[src/rtl/bus_sequencer_pkg.sv]
// bus_sequencer_pkg: shared types for the bus sequencer read-data path
package bus_sequencer_pkg;
    localparam int BYTES_PER_WORD = 4;
    typedef struct packed {
        logic [2:0]  nbytes;
        logic [31:0] data;
    } rdata_word_t;
endpackage

[src/rtl/bus_seq_sync_fifo.sv]
// bus_seq_sync_fifo: single-clock first-word-fall-through FIFO with level
module bus_seq_sync_fifo #(
    parameter int WIDTH = 35,
    parameter int DEPTH = 8,
    localparam int AW = $clog2(DEPTH)
) (
    input  logic             clk,
    input  logic             rst,
    input  logic             push,
    input  logic [WIDTH-1:0] wdata,
    input  logic             pop,
    output logic [WIDTH-1:0] rdata,
    output logic             full,
    output logic             empty,
    output logic [AW:0]      level
);
    logic [WIDTH-1:0] mem [DEPTH];
    logic [AW-1:0]    wr_ptr, rd_ptr;
    logic             do_push, do_pop;
    always_comb begin
        full    = level == (AW+1)'(DEPTH);
        empty   = level == '0;
        do_pop  = pop && !empty;
        // a full FIFO still accepts a write when the head leaves in the same cycle
        do_push = push && (!full || do_pop);
        rdata   = empty ? '0 : mem[rd_ptr];
    end
    always_ff @(posedge clk) begin
        if (do_push)
            mem[wr_ptr] <= wdata;
    end
    always_ff @(posedge clk) begin
        if (rst) begin
            wr_ptr <= '0;
            rd_ptr <= '0;
            level  <= '0;
        end else begin
            if (do_push)
                wr_ptr <= wr_ptr + 1'b1;
            if (do_pop)
                rd_ptr <= rd_ptr + 1'b1;
            level <= level + {{AW{1'b0}}, do_push} - {{AW{1'b0}}, do_pop};
        end
    end
endmodule

[src/rtl/bus_seq_rdata_packer.sv]
// bus_seq_rdata_packer: packs sequencer read bytes into 32-bit words behind a FWFT FIFO
module bus_seq_rdata_packer
    import bus_sequencer_pkg::*;
#(
    parameter int FIFO_DEPTH = 8,
    parameter     BYTE_ORDER = "LSB_FIRST"
) (
    input  logic                          clk_i,
    input  logic                          nrst_i,
    input  logic [7:0]                    bus_data_i,
    input  logic                          bus_data_valid_i,
    input  logic                          seq_ready_i,
    input  logic                          clear_i,
    output logic [31:0]                   word_o,
    output logic [2:0]                    word_nbytes_o,
    output logic                          word_valid_o,
    input  logic                          word_ready_i,
    output logic [$clog2(FIFO_DEPTH):0]   level_o,
    output logic                          overflow_o
);
    localparam bit LSB = BYTE_ORDER == "LSB_FIRST";
    logic        clr, prev_ready, overflow, flush, push, full, empty;
    logic [1:0]  count, lane;
    logic [2:0]  new_cnt;
    logic [23:0] hold;
    logic [31:0] held, merged;
    rdata_word_t push_word, head;
    always_comb begin
        clr       = !nrst_i || clear_i;
        held      = LSB ? {8'h00, hold} : {hold, 8'h00};
        lane      = LSB ? count : 2'd3 - count;
        merged    = held | (bus_data_valid_i ? {24'h0, bus_data_i} << {lane, 3'b000} : 32'h0);
        new_cnt   = {1'b0, count} + {2'b00, bus_data_valid_i};
        flush     = seq_ready_i && !prev_ready;
        // a same-cycle byte is counted before deciding, so a completing byte yields one push
        push      = new_cnt == 3'(BYTES_PER_WORD) || (flush && new_cnt != 3'd0);
        push_word = '{nbytes: new_cnt, data: merged};
    end
    always_ff @(posedge clk_i) begin
        if (clr) begin
            count      <= '0;
            hold       <= '0;
            prev_ready <= 1'b1;
            overflow   <= 1'b0;
        end else begin
            prev_ready <= seq_ready_i;
            if (push) begin
                count <= '0;
                hold  <= '0;
            end else if (bus_data_valid_i) begin
                count <= new_cnt[1:0];
                hold  <= LSB ? merged[23:0] : merged[31:8];
            end
            if (push && full && !word_ready_i)
                overflow <= 1'b1;
        end
    end
    bus_seq_sync_fifo #(.WIDTH($bits(rdata_word_t)), .DEPTH(FIFO_DEPTH)) u_fifo (
        .clk   (clk_i),
        .rst   (clr),
        .push  (push && !clr),
        .wdata (push_word),
        .pop   (word_ready_i),
        .rdata (head),
        .full  (full),
        .empty (empty),
        .level (level_o)
    );
    assign word_o        = head.data;
    assign word_nbytes_o = head.nbytes;
    assign word_valid_o  = !empty;
    assign overflow_o    = overflow;
endmodule

[config.mk]
export PLATFORM = ihp-sg13g2
export DESIGN_NAME = bus_seq_rdata_packer
export DESIGN_NICKNAME = d
export VERILOG_FILES = /design/src/rtl/bus_sequencer_pkg.sv /design/src/rtl/bus_seq_sync_fifo.sv /design/src/rtl/bus_seq_rdata_packer.sv
export SDC_FILE = /design/constraint.sdc
export NUM_CORES = 1
export LEC_CHECK = 0
export ABC_CLOCK_PERIOD_IN_PS = 1600
export BUFFER_PORTS_ARGS = -buffer_cell sg13g2_buf_2
export CAP_MARGIN = 20
export CELL_PAD_IN_SITES_DETAIL_PLACEMENT = 2
export CELL_PAD_IN_SITES_GLOBAL_PLACEMENT = 2
export CORE_UTILIZATION = 40
export CTS_CLUSTER_DIAMETER = 30
export DETAILED_ROUTE_END_ITERATION = 12
export GPL_ROUTABILITY_DRIVEN = 0
export PLACE_DENSITY = 0.83
export SYNTH_ARGS = -nofsm -noshare
export SYNTH_HDL_FRONTEND = slang
export SYNTH_SLANG_ARGS = --single-unit
export TNS_END_PERCENT = 20
[constraint.sdc]
create_clock -name clk_i -period 1.6 [get_ports clk_i]
set_clock_uncertainty 0.15 [all_clocks]
set_input_delay 0.48 -clock clk_i [delete_from_list [all_inputs] [get_ports clk_i]]
set_output_delay 0.48 -clock clk_i [all_outputs]
set_load 0.02 [all_outputs]
# Word-level counts from Yosys, hierarchy flattened
# Memory sizes are Yosys's and may differ from the RTL's. A register that Yosys moved wholly into a read port is not among the register bits.
# Index checks and enable logic that the tools add are counted.
# totals
ff_bits,38
latch_bits,0
ram_bits,280
romBits,0
in_bits,14
out_inout_bits,41
word_cells,42
mem_count,1
# op_classes
add_sub_neg,5
multipliers,0
div,0
magnitude_cmp,0
eq_ne,2
shifts,1
mux,6
bitwise_logic,1
reduce_logical,19
# mem_list
name,words,width,rd,rd_clocked_by_memory_dff,wr,line,rtl
u_fifo.mem,8,35,1,1,1,bus_seq_sync_fifo.sv:17,logic [WIDTH-1:0] mem [DEPTH];
# ops
cell,n
two-way mux 35 bit,1
two-way mux 32 bit,1
bitwise OR 24 x 32 -> 32 bit,1
<< shifter 8 x 5 -> 32 bit,1
logical AND 1 bit,7
adder 3 x 1 -> 3 bit (second input constant),2
logical NOT 1 bit,6
two-way mux 3 bit,2
adder 4 x 1 -> 4 bit,1
equality test 4 bit (second input constant),1
logical NOT 4 bit,1
subtractor 4 x 1 -> 4 bit,1
adder 2 x 1 -> 3 bit,1
equality test 3 bit (second input constant),1
logical OR 1 bit,3
nonzero test 3 bit,1
two-way mux 1 bit,2
OR reduction 2 bit,1

# Longest topological paths before layout
# Gate-level depths: netlist (run 1).
# depth
ltp_word,8
mapped_depth,10
depth_no_buf,5

# Hierarchy
# From an unflattened synthesis (run 1), not the netlist that was laid out.
# hier_totals
hier_cells,1046
hier_area_um2,27650.1
# modules_own_cells
mod,n_inst,cells_per_inst,area_per_inst_um2,seq_area_each_um2
bus_seq_sync_fifo,1,886,25064.6,14353.7
bus_seq_rdata_packer,1,160,2585.5,1371.7

# Worst setup path after synthesis (run 1)
# No wires, ideal clock.
# synth_path
path_kind,input to register
startpoint,input port seq_ready_i
endpoint,memory u_fifo.mem[3][10]
arrival_time_ps,1476
required_time_ps,1332
setup_slack_ps,-143
cell_stages,9
cell_sequence,nor2b_2 -> a21o_2 -> buf_8 -> and3_1 -> buf_8 -> nand4_1 -> buf_8 -> buf_16 -> mux2_1
# synth_between
elab_chain_cells,7
# synth_lines
element,line,rtl
"start, declared",bus_seq_rdata_packer.sv:12,"input logic seq_ready_i,"
logical AND 1 bit,bus_seq_rdata_packer.sv:34,flush = seq_ready_i && !prev_ready;
logical AND 1 bit,bus_seq_rdata_packer.sv:36,push = new_cnt == 3'(BYTES_PER_WORD) || (flush && new_cnt != 3'd0);
logical OR 1 bit,bus_seq_rdata_packer.sv:36,
logical AND 1 bit,bus_seq_rdata_packer.sv:61,".push (push && !clr),"
logical AND 1 bit,bus_seq_sync_fifo.sv:25,do_push = push && (!full || do_pop);
two-way mux 1 bit,bus_seq_sync_fifo.sv:29,if (do_push)
two-way mux 1 bit (implied by the code),bus_seq_sync_fifo.sv:30,mem[wr_ptr] <= wdata;
"end, declared",bus_seq_sync_fifo.sv:17,
# No other way between the ends.

==> flow_metrics.env, run 1 <==
export IMPL_status="finished with violations"
export IMPL_failed_checks="max-fanout violations, negative setup slack"
export IMPL_synth_comb_area_leader="multiplexers"
export IMPL_drv_fanout=1
export IMPL_boundaryPins=55
export IMPL_cp_slowest_cell="mux4_1"
export IMPL_swShare=0.184
export IMPL_rsz0062_at_grt="true"
export IMPL_overflow=0
export IMPL_max_freq_mhz=469
export IMPL_power_density_nw_per_um2=724
export IMPL_ys_types=31
export IMPL_yosysMostFrequentCell="dfrbpq_1"
export IMPL_holdCritPathClass="in -> reg"
export IMPL_grt_pass1_vias=14108
export IMPL_critical_path_top_delay_family="buffers and inverters"
export IMPL_start_util=0.408
export IMPL_route_metal4_wl_mm=9.17
export IMPL_synth_compound_area_frac=0.105
export IMPL_worst_pin_slew_ns=0.254
export IMPL_post_place_cells=1818
export IMPL_p_switching_mw=5.37
export IMPL_place_ws_ns=-0.260
export IMPL_grt_max_degree=17
export IMPL_postLayoutSetupSlackWorst_ns=-0.531
export IMPL_clock_sinks=321
export IMPL_fin_area_um2=40300
export IMPL_yosysTopAreaCell="dfrbpq_1"
export IMPL_first_pass_iters=4
export IMPL_num_nets_final=1984
export IMPL_synthTopCellsByArea="dfrbpq_1 (59%), mux4_1 (10%), o21ai_1 (8.2%)"
export IMPL_cts_root_buf="buf_8"
export IMPL_p_leak_nw=1930
export IMPL_synth_seq_cells=321
export IMPL_reg2reg_from="u_fifo.level[2]"
export IMPL_slew_headroom=0.899
export IMPL_rr_worst_depth=10
export IMPL_cap_violations=0
export IMPL_finalSetupTns_ns=-19.29
export IMPL_gr_usage_metal2=0.409
export IMPL_core_area_um2=65300
export IMPL_drive_gt1_frac=0.256
export IMPL_vdd_drop_max_mv=37.7
export IMPL_syn2layout_area_growth_pct=51.4
export IMPL_r2r_end="u_fifo.mem[2][25]"
export IMPL_io_buffers=54
export IMPL_r2r_slack_ns=-0.10
export IMPL_globalRoutemetal4Util=0.0110
export IMPL_rows=67
export IMPL_metal3_usage=0.170
export IMPL_worstSetupPathType="reg -> out"
export IMPL_syn_inst=1319
export IMPL_antenna_found_initial=0
export IMPL_p_int_mw=23.8
export IMPL_crit_path_cell_trace="buf_16, buf_1, buf_8, mux4_1, nand2_2, a21oi_2, buf_8"
export IMPL_ctsHoldBuffers=0
export IMPL_cts_tree="built"
export IMPL_nFillCells=3412
export IMPL_die_area_um2=85900
export IMPL_slowest_delay_ns=0.25
export IMPL_pwr_share_seq=0.377
export IMPL_postLayoutCoreUtil=0.618
export IMPL_wl_metal2_mm=62.7
export IMPL_nWellTaps=0
export IMPL_antennaDiodeCount=0
export IMPL_p_comb_frac=0.017
export IMPL_cp_max_fo=5
export IMPL_arrival_ns=1.50
export IMPL_synthFlopType="dfrbpq_1"
export IMPL_whs_endpoint="prev_ready"
export IMPL_cts_max_level=4
export IMPL_grt_busiest_layer="Metal2"
export IMPL_min_from="seq_ready_i"
export IMPL_ant_nets=0
export IMPL_drt_initial_drc_count=1492
export IMPL_finalHoldViolCount=0
export IMPL_wl_per_cell_um=52.3
export IMPL_vias_per_cell=7.11
export IMPL_post_route_period_util=1.33
export IMPL_final_max_slew_violation_count=0
export IMPL_yosysWarnings=1
export IMPL_drc_errors=0
export IMPL_ys_top_cells_by_count="dfrbpq_1 (321), nand2_1 (286), o21ai_1 (240)"
export IMPL_grtUsageTotal=0.141
export IMPL_dpl_cell_area_um2=31900
export IMPL_clk_pin_slew_ns=0.02
export IMPL_crit_required_ns=0.97
export IMPL_setup_viol=118
export IMPL_synth_xor_area_share=0.00436
export IMPL_wl_metal3_mm=35.6
export IMPL_hpwl_mm=44.4
export IMPL_start_kind="flop"
export IMPL_clk_latency_ns=0.44
export IMPL_cts_buffers=117
export IMPL_die_w_um=293
export IMPL_postSynthAreaPerCell_um2=20.2
export IMPL_holdPathStages=2
export IMPL_dieHeight_um=293
export IMPL_worstSetupEndpointType="output port"
export IMPL_syn_cell_area_um2=26600
export IMPL_wl_mm=108
export IMPL_synth_top_area_frac=0.590
export IMPL_fin_crit_ns=2.13
export IMPL_timing_critical_path_mode_cell="buf_8"
export IMPL_clock_path_buffers=3
export IMPL_synth_seq_area_share=0.590
export IMPL_instances_no_fill=2057
export IMPL_clock_power_share=0.606
export IMPL_synth_area_mux_share=0.130
export IMPL_grt_pass1_wl_mm=132
export IMPL_synth_simple_area_share=0.119
export IMPL_vias=14616
export IMPL_path_buf_inv=4
metal layers:
metal | vias to the layer above | share of wire
Metal1 | 5973 | -
Metal2 | 7793 | 0.58
Metal3 | 840 | 0.33
Metal4 | 10 | 0.085
Metal5 | - | 0.00033
worst max-delay path by stage:
| stage | from | end | slack [ns] | cells after the start |
|---|---|---|---|---|
| 2_1_floorplan | seq_ready_i | u_fifo.mem[3][10] | -0.11 | 9 |
| 3_3_place_gp | clear_i | u_fifo.mem[0][31] | -0.19 | 9 |
| 3_5_place_dp | clear_i | u_fifo.mem[2][20] | -0.26 | 8 |
| 4_1_cts | flop | word_o[30] | -0.52 | 7 |
| 5_1_grt | flop | word_o[21] | -0.64 | 7 |
| 6_report | flop | word_nbytes_o[0] | -0.53 | 7 |
cell type report:
type	instances	area, um^2	area share
flip-flops and latches	321	15700	0.390
multi-input cells	838	9860	0.245
clock buffers	149	6320	0.157
repair buffers	330	5440	0.135
tie cells	321	2330	0.0578
clock inverters	57	396	0.00981
inverters	41	238	0.00589
cell usage in the layout, fill, tap and decap left out, types with 40 or more instances in the layout:
cell | synthesis | layout
o21ai_1 | 240 | 240
buf_2 | 33 | 67
buf_16 | 3 | 151
dfrbpq_1 | 321 | 311
tiehi | 1 | 321
mux4_1 | 70 | 70
nand2_1 | 286 | 260
buf_1 | 74 | 69
buf_4 | 3 | 80
nor2_1 | 42 | 40
buf_8 | 5 | 112
mux2_1 | 44 | 43
inv_1 | 41 | 59
repair_timing:
item,in CTS,in global routing
setup buffers,7,30
pin swaps,30,27
resized for setup,79,110
endpoints found under the setup margin,245,250
cell families after synthesis:
kind of cell | Yosys count
AOI/OAI and AO/OA | 308
DFF | 321
xor gates and xnor gates | 8
buffers and inverters | 159
other | 1
muxes | 114
and+or+nand+nor | 408
power groups by stage:
stage                     combinational, mW  clock [mW]  sequential, mW
after global routing                  0.533        18.0            11.0
after detailed placement              0.342           0            11.1
final                                 0.504        17.7            11.0
after floorplan                       0.230           0            11.1
after CTS                             0.377        17.3            11.0
after global placement                0.329           0            11.1
state kept, by name (all words and copies together), names as in the netlist, named ones only:
register	flops
overflow_o	1
u_fifo.wr_ptr	3
hold	24
u_fifo.mem	280
count	2
u_fifo.rd_ptr	3
prev_ready	1
u_fifo.level	4
worst reg2reg max path: stages (launching register included):
cell and delay (ns):
dfrbpq_2 0.20, buf_8 0.09, nor2b_2 0.07, nand3_1 0.18, buf_4 0.15, nand4_1 0.06
buf_2 0.11, buf_2 0.14, buf_2 0.15, nand2_1 0.12, o21ai_1 0.12
metrics by stage:
stage	hold WS [ns]	power, mW
floorplan	0.112	11.3
global placement	0.120	11.4
detailed placement	0.128	11.4
CTS	0.0476	28.7
global route	0.0691	29.6
finish	0.127	29.2
No activity file was read; power rests on OpenSTA's default activity.
==> inputs of run 2 (changes only) <==
- ABC_AREA: default -> 1
- CORE_UTILIZATION: 40 -> 37
- MAX_ROUTING_LAYER: default -> Metal4
- PLACE_DENSITY: 0.83 -> 0.82
==> run 2 against run 1 <==
  * The run still ends with max-fanout violations, negative setup slack unresolved
  * Cell count grew 29%
  * Sequential cell count stayed put
  * Synthesized cell count rose by 35%
  * First-iteration DRC count grew 16%
  * Critical endpoint is now word_o[19]
  * Largest power group unchanged
==> flow_metrics.env, run 2 <==
export IMPL_num_nets_final=2579
export IMPL_synth_seq_cells=321
export IMPL_slowest_delay_ns=0.23
export IMPL_power_density_nw_per_um2=664
export IMPL_r2r_end="u_fifo.mem[5][10]"
export IMPL_cts_tree="built"
export IMPL_post_route_period_util=1.47
export IMPL_dpl_cell_area_um2=33900
export IMPL_wl_per_cell_um=50.4
export IMPL_wl_metal3_mm=49.3
export IMPL_holdCritPathClass="reg -> reg"
export IMPL_worstSetupEndpointType="output port"
export IMPL_start_util=0.377
export IMPL_cp_max_fo=8
export IMPL_cts_root_buf="buf_8"
export IMPL_grtUsageTotal=0.218
export IMPL_cp_slowest_cell="dfrbpq_2"
export IMPL_cts_max_level=4
export IMPL_mostFrequentLayoutCell="o21ai_1"
export IMPL_die_w_um=312
export IMPL_drc_errors=0
export IMPL_rsz0062_at_grt="true"
export IMPL_largest_reg_flops=280
export IMPL_clk_pin_slew_ns=0.02
export IMPL_core_area_um2=75200
export IMPL_finalHoldViolCount=0
export IMPL_power_mw=30.4
export IMPL_status="finished with violations"
export IMPL_worstSetupPathType="reg -> out"
export IMPL_drt_initial_drc_count=1735
export IMPL_grt_max_degree=17
export IMPL_whs_endpoint="u_fifo.mem[1][2]"
export IMPL_crit_required_ns=0.97
export IMPL_wl_metal2_mm=70.9
export IMPL_io_buffers=54
export IMPL_vias=18174
export IMPL_postSynthAreaPerCell_um2=16.0
export IMPL_dieHeight_um=312
export IMPL_top_layer_used="Metal4"
export IMPL_wl_mm=134
export IMPL_synth_top_area_frac=0.554
export IMPL_arrival_ns=1.72
export IMPL_max_freq_mhz=425
export IMPL_final_cell_mix="o21ai_1 (329), tiehi (321), dfrbpq_1 (313)"
export IMPL_ys_types=29
export IMPL_rows=72
export IMPL_vias_per_cell=6.85
export IMPL_drv_fanout=1
export IMPL_die_area_um2=97300
export IMPL_yosysWarnings=1
export IMPL_fin_area_um2=45700
export IMPL_synthFlopType="dfrbpq_1"
export IMPL_clock_path_buffers=3
export IMPL_hpwl_mm=53.9
export IMPL_failed_checks="max-fanout violations, negative setup slack"
export IMPL_clk_latency_ns=0.45
export IMPL_first_pass_iters=5
export IMPL_yosysTopAreaCell="dfrbpq_1"
export IMPL_holdPathStages=2
export IMPL_postLayoutSetupSlackWorst_ns=-0.754
export IMPL_reg_top3="u_fifo.mem (280), hold (24), u_fifo.level (4)"
export IMPL_grt_pass1_vias=17930
export IMPL_postLayoutCoreUtil=0.608
export IMPL_boundaryPins=55
export IMPL_syn2layout_area_growth_pct=61.1
export IMPL_start_kind="flop"
export IMPL_largest_register="u_fifo.mem"
export IMPL_p_leak_nw=2320
export IMPL_ys_top_cells_by_count="o21ai_1 (329), dfrbpq_1 (321), nand2_1 (317)"
export IMPL_antennaDiodeCount=0
export IMPL_overflow=0
export IMPL_synth_seq_area_share=0.554
export IMPL_grt_pass1_wl_mm=169
export IMPL_crit_path_cell_trace="buf_16, buf_16, buf_1, buf_8, buf_2, a21oi_1, a22oi_1, a221oi_1, buf_2"
export IMPL_drive_gt1_frac=0.336
export IMPL_slew_headroom=0.891
export IMPL_setup_viol=329
export IMPL_fin_crit_ns=2.35
export IMPL_rr_worst_depth=13
export IMPL_cap_violations=0
export IMPL_ant_nets=0
export IMPL_nWellTaps=0
export IMPL_reg2reg_from="count[0]"
export IMPL_min_from="u_fifo.mem[1][2]"
export IMPL_syn_cell_area_um2=28400
export IMPL_antenna_found_initial=0
export IMPL_r2r_slack_ns=-0.33
export IMPL_worst_pin_slew_ns=0.274
export IMPL_final_max_slew_violation_count=0
export IMPL_synthTopCellsByArea="dfrbpq_1 (55%), o21ai_1 (11%), nand2_1 (8.1%)"
export IMPL_yosysMostFrequentCell="o21ai_1"
export IMPL_route_metal4_wl_mm=13.4
export IMPL_clock_sinks=321
export IMPL_syn_inst=1779
export IMPL_cts_buffers=119
export IMPL_vdd_drop_max_mv=36.6
[run 2: where the power goes]
| part | switching (mW) | internal [mW] |
|---|---|---|
| Combinational | 1.09 | 0.486 |
| Sequential | 0.115 | 10.8 |
| Clock | 5.23 | 12.7 |
| Total | 6.44 | 23.9 |
[run 2: how the worst max path moves through the flow]
| stage | start | endpoint | slack [ns] | cells after the start |
|---|---|---|---|---|
| finish | flop | word_o[19] | -0.75 | 9 |
| CTS | flop | word_o[19] | -0.66 | 8 |
| global route | flop | word_o[19] | -0.94 | 9 |
| floorplan | bus_data_valid_i | u_fifo.mem[3][28] | -0.09 | 13 |
| detailed placement | nrst_i | u_fifo.mem[1][9] | -0.46 | 9 |
| global placement | nrst_i | u_fifo.mem[6][18] | -0.44 | 10 |
[run 2: cell type report]
type / count / area (um^2)
sequential: 321 / 15700
clock inverter: 61 / 426
timing repair buffer: 476 / 8870
tie: 321 / 2330
multi-input combinational: 1078 / 10700
clock buffer: 148 / 6280
fill: 4155 / 29500
inverter: 248 / 1400
[run 2: logic make-up (layout without fill, tap and decap cells)]
logic type,count (synthesis),after routing,synth area share
AO/OA/AOI/OAI,584,584,0.196
multiplexers,9,9,0.00575
buffers and inverters,379,933,0.108
AND/OR/NAND/NOR,481,481,0.134
XOR/XNOR,4,4,0.00205
other,1,321,0.000256
flip-flops,321,321,0.554
[run 2: repair_timing]
item,CTS,global route
hold endpoints to repair,0,0
pin swaps,107,107
setup buffers,58,66
gates resized for setup,353,277
hold buffers,0,0
setup endpoints to repair,312,337
[run 2: through the flow]
step	std cells	TNS, ns	worst slack (ns)	hold WS, ns
after floorplan	2099	-14.87	-0.0919	0.106
after global placement	2345	-94.92	-0.437	0.120
after detailed placement	2345	-110.26	-0.459	0.133
after CTS	2611	-29.63	-0.658	0.0952
after global routing	2653	-106.05	-0.937	0.0855
final	2653	-79.41	-0.754	0.152
[run 2: per-layer routing]
layer | track usage | vias to the layer above
Metal3 | 0.201 | 1173
Metal2 | 0.436 | 9580
Metal4 | 0.0198 | 0
Metal5 | - | -
Metal1 | - | 7421
[run 2: critical path, delay by kind of cell, from the launching register on]
kind / cells / cell delay (ns)
flip-flops: 1 / 0.23
buffers and inverters: 6 / 0.60
AO/OA/AOI/OAI: 3 / 0.41
==> inputs of run 3 (changes only) <==
- SETUP_SLACK_MARGIN: default -> 0.3
==> run 3 against run 2 <==
  * The run still ends with max-fanout violations, negative setup slack unresolved
  * Sequential power barely moved
  * Largest power group unchanged
  * Core utilization is 0.26 points lower
  * Routed wire length shrank 2.4%
  * Register-to-register slack worse by 0.21 ns
  * Fmax decreased by 4.1%
  * Cell count is 1.1% higher
  * Die area unchanged
==> flow_metrics.env, run 3 (synthesized netlist as in run 2, its figures left out) <==
export IMPL_status="finished with violations"
export IMPL_failed_checks="max-fanout violations, negative setup slack"
export IMPL_cp_max_fo=8
export IMPL_finalHoldViolCount=0
export IMPL_timing_critical_path_mode_cell="buf_16"
export IMPL_start_util=0.377
export IMPL_boundaryPins=55
export IMPL_final_cell_mix="o21ai_1 (329), tiehi (321), dfrbpq_1 (314)"
export IMPL_path_buf_inv=5
export IMPL_instances_no_fill=2681
export IMPL_hold_slack_ns=0.123
export IMPL_p_int_mw=23.7
export IMPL_cp_slowest_cell="a221oi_1"
export IMPL_critical_path_depth=8
export IMPL_fin_area_um2=45500
export IMPL_final_max_slew_violation_count=0
export IMPL_syn2layout_area_growth_pct=60.4
export IMPL_clock_sinks=321
export IMPL_clk_pin_slew_ns=0.02
export IMPL_die_w_um=312
export IMPL_swShare=0.209
export IMPL_route_metal4_wl_mm=11.6
export IMPL_slowest_delay_ns=0.29
export IMPL_clock_power_share=0.582
export IMPL_vias=18204
export IMPL_drive_gt1_frac=0.320
export IMPL_setup_viol=354
export IMPL_antenna_found_initial=0
export IMPL_wl_mm=130
export IMPL_wl_per_cell_um=48.6
export IMPL_finalSetupTns_ns=-128.40
export IMPL_largest_register="u_fifo.mem"
export IMPL_die_area_um2=97300
export IMPL_crit_path_cell_trace="buf_16, buf_16, buf_16, buf_16, o21ai_1, a22oi_1, a221oi_1, buf_2"
export IMPL_drc_errors=0
export IMPL_antennaDiodeCount=0
export IMPL_grtUsageTotal=0.200
export IMPL_cts_buffers=119
export IMPL_dpl_cell_area_um2=34000
export IMPL_postLayoutSetupSlackWorst_ns=-0.855
export IMPL_drt_initial_drc_count=1701
export IMPL_post_place_cells=2346
export IMPL_rsz0062_at_grt="true"
export IMPL_overflow=0
export IMPL_arrival_ns=1.83
export IMPL_rows=72
export IMPL_worst_pin_slew_ns=0.311
export IMPL_vias_per_cell=6.79
export IMPL_grt_max_degree=17
export IMPL_wl_metal3_mm=49.1
export IMPL_start_kind="flop"
export IMPL_hpwl_mm=52.8
export IMPL_slew_headroom=0.876
export IMPL_worstSetupEndpointType="output port"
export IMPL_cap_violations=0
export IMPL_fin_crit_ns=2.46
export IMPL_cts_root_buf="buf_8"
export IMPL_holdCritPathClass="in -> reg"
export IMPL_rr_worst_depth=17
export IMPL_max_freq_mhz=407
export IMPL_clock_path_buffers=3
export IMPL_p_switching_mw=6.26
export IMPL_ant_nets=0
export IMPL_p_leak_nw=2320
export IMPL_nWellTaps=0
export IMPL_pwr_share_seq=0.364
export IMPL_reg_top3="u_fifo.mem (280), hold (24), u_fifo.level (4)"
export IMPL_clk_latency_ns=0.45
export IMPL_drv_fanout=1
export IMPL_io_buffers=54
export IMPL_first_pass_iters=5
export IMPL_mostFrequentLayoutCell="o21ai_1"
export IMPL_postLayoutCoreUtil=0.605
export IMPL_p_comb_frac=0.054
export IMPL_num_nets_final=2612
export IMPL_crit_required_ns=0.97
export IMPL_holdPathStages=3
export IMPL_worstSetupPathType="reg -> out"
export IMPL_largest_reg_flops=280
export IMPL_wl_metal2_mm=69.6
export IMPL_cts_max_level=4
export IMPL_grt_pass1_vias=17458
export IMPL_power_density_nw_per_um2=657
export IMPL_critical_path_top_delay_family="compound AO/OA/AOI/OAI gates"
export IMPL_ctsHoldBuffers=0
export IMPL_dieHeight_um=312
export IMPL_post_route_period_util=1.53
export IMPL_cts_tree="built"
export IMPL_grt_pass1_wl_mm=158
export IMPL_core_area_um2=75200
export IMPL_r2r_slack_ns=-0.54
export IMPL_vdd_drop_max_mv=21.7
[run 3: metrics by stage]
stage | total power [mW] | worst slack [ns]
2_1_floorplan | 11.6 | -0.0919
3_3_place_gp | 12.1 | -0.405
3_5_place_dp | 12.1 | -0.542
6_report | 29.9 | -0.855
4_1_cts | 29.0 | -0.708
5_1_grt | 30.4 | -1.04
[run 3: tightest hold or removal path, delay by kind of cell]
family	cells	cell delay [ns]
buffers and inverters	2	0.12
AND/OR/NAND/NOR	1	0.05
[run 3: what timing repair did]
item                                    4_1_cts  5_1_grt
setup buffers                                51       80
pin swaps                                    58      111
gates resized for setup                     181      355
endpoints found under the setup margin      359      361
[run 3: final cells by class]
class	count	area (um^2)
sequential	321	15700
clock buffer	143	6140
clock inverter	61	401
fill	4179	29700
inverter	248	1390
timing repair buffer	509	8940
multi-input combinational	1078	10600
tie	321	2330
[run 3: worst paths after layout]
path | to | from
min reg2reg | u_fifo.mem[1][9] | u_fifo.mem[1][9]
min | prev_ready | seq_ready_i
max | word_o[18] | flop
max reg2reg | u_fifo.mem[3][5] | count[1]
[run 3: layer usage]
metal	vias to the layer above	part of all wire	track usage
Metal1	7477	-	-
Metal2	9525	0.53	0.400
Metal3	1202	0.38	0.186
Metal4	0	0.089	0.0188
Metal5	-	0	-
[run 3: power groups by stage]
stage	clock, mW	combinational [mW]	sequential, mW
final	17.4	1.61	10.9
after global routing	17.8	1.71	10.9
after CTS	16.8	1.32	10.9
after detailed placement	0	1.18	10.9
after global placement	0	1.15	10.9
after floorplan	0	0.675	10.9
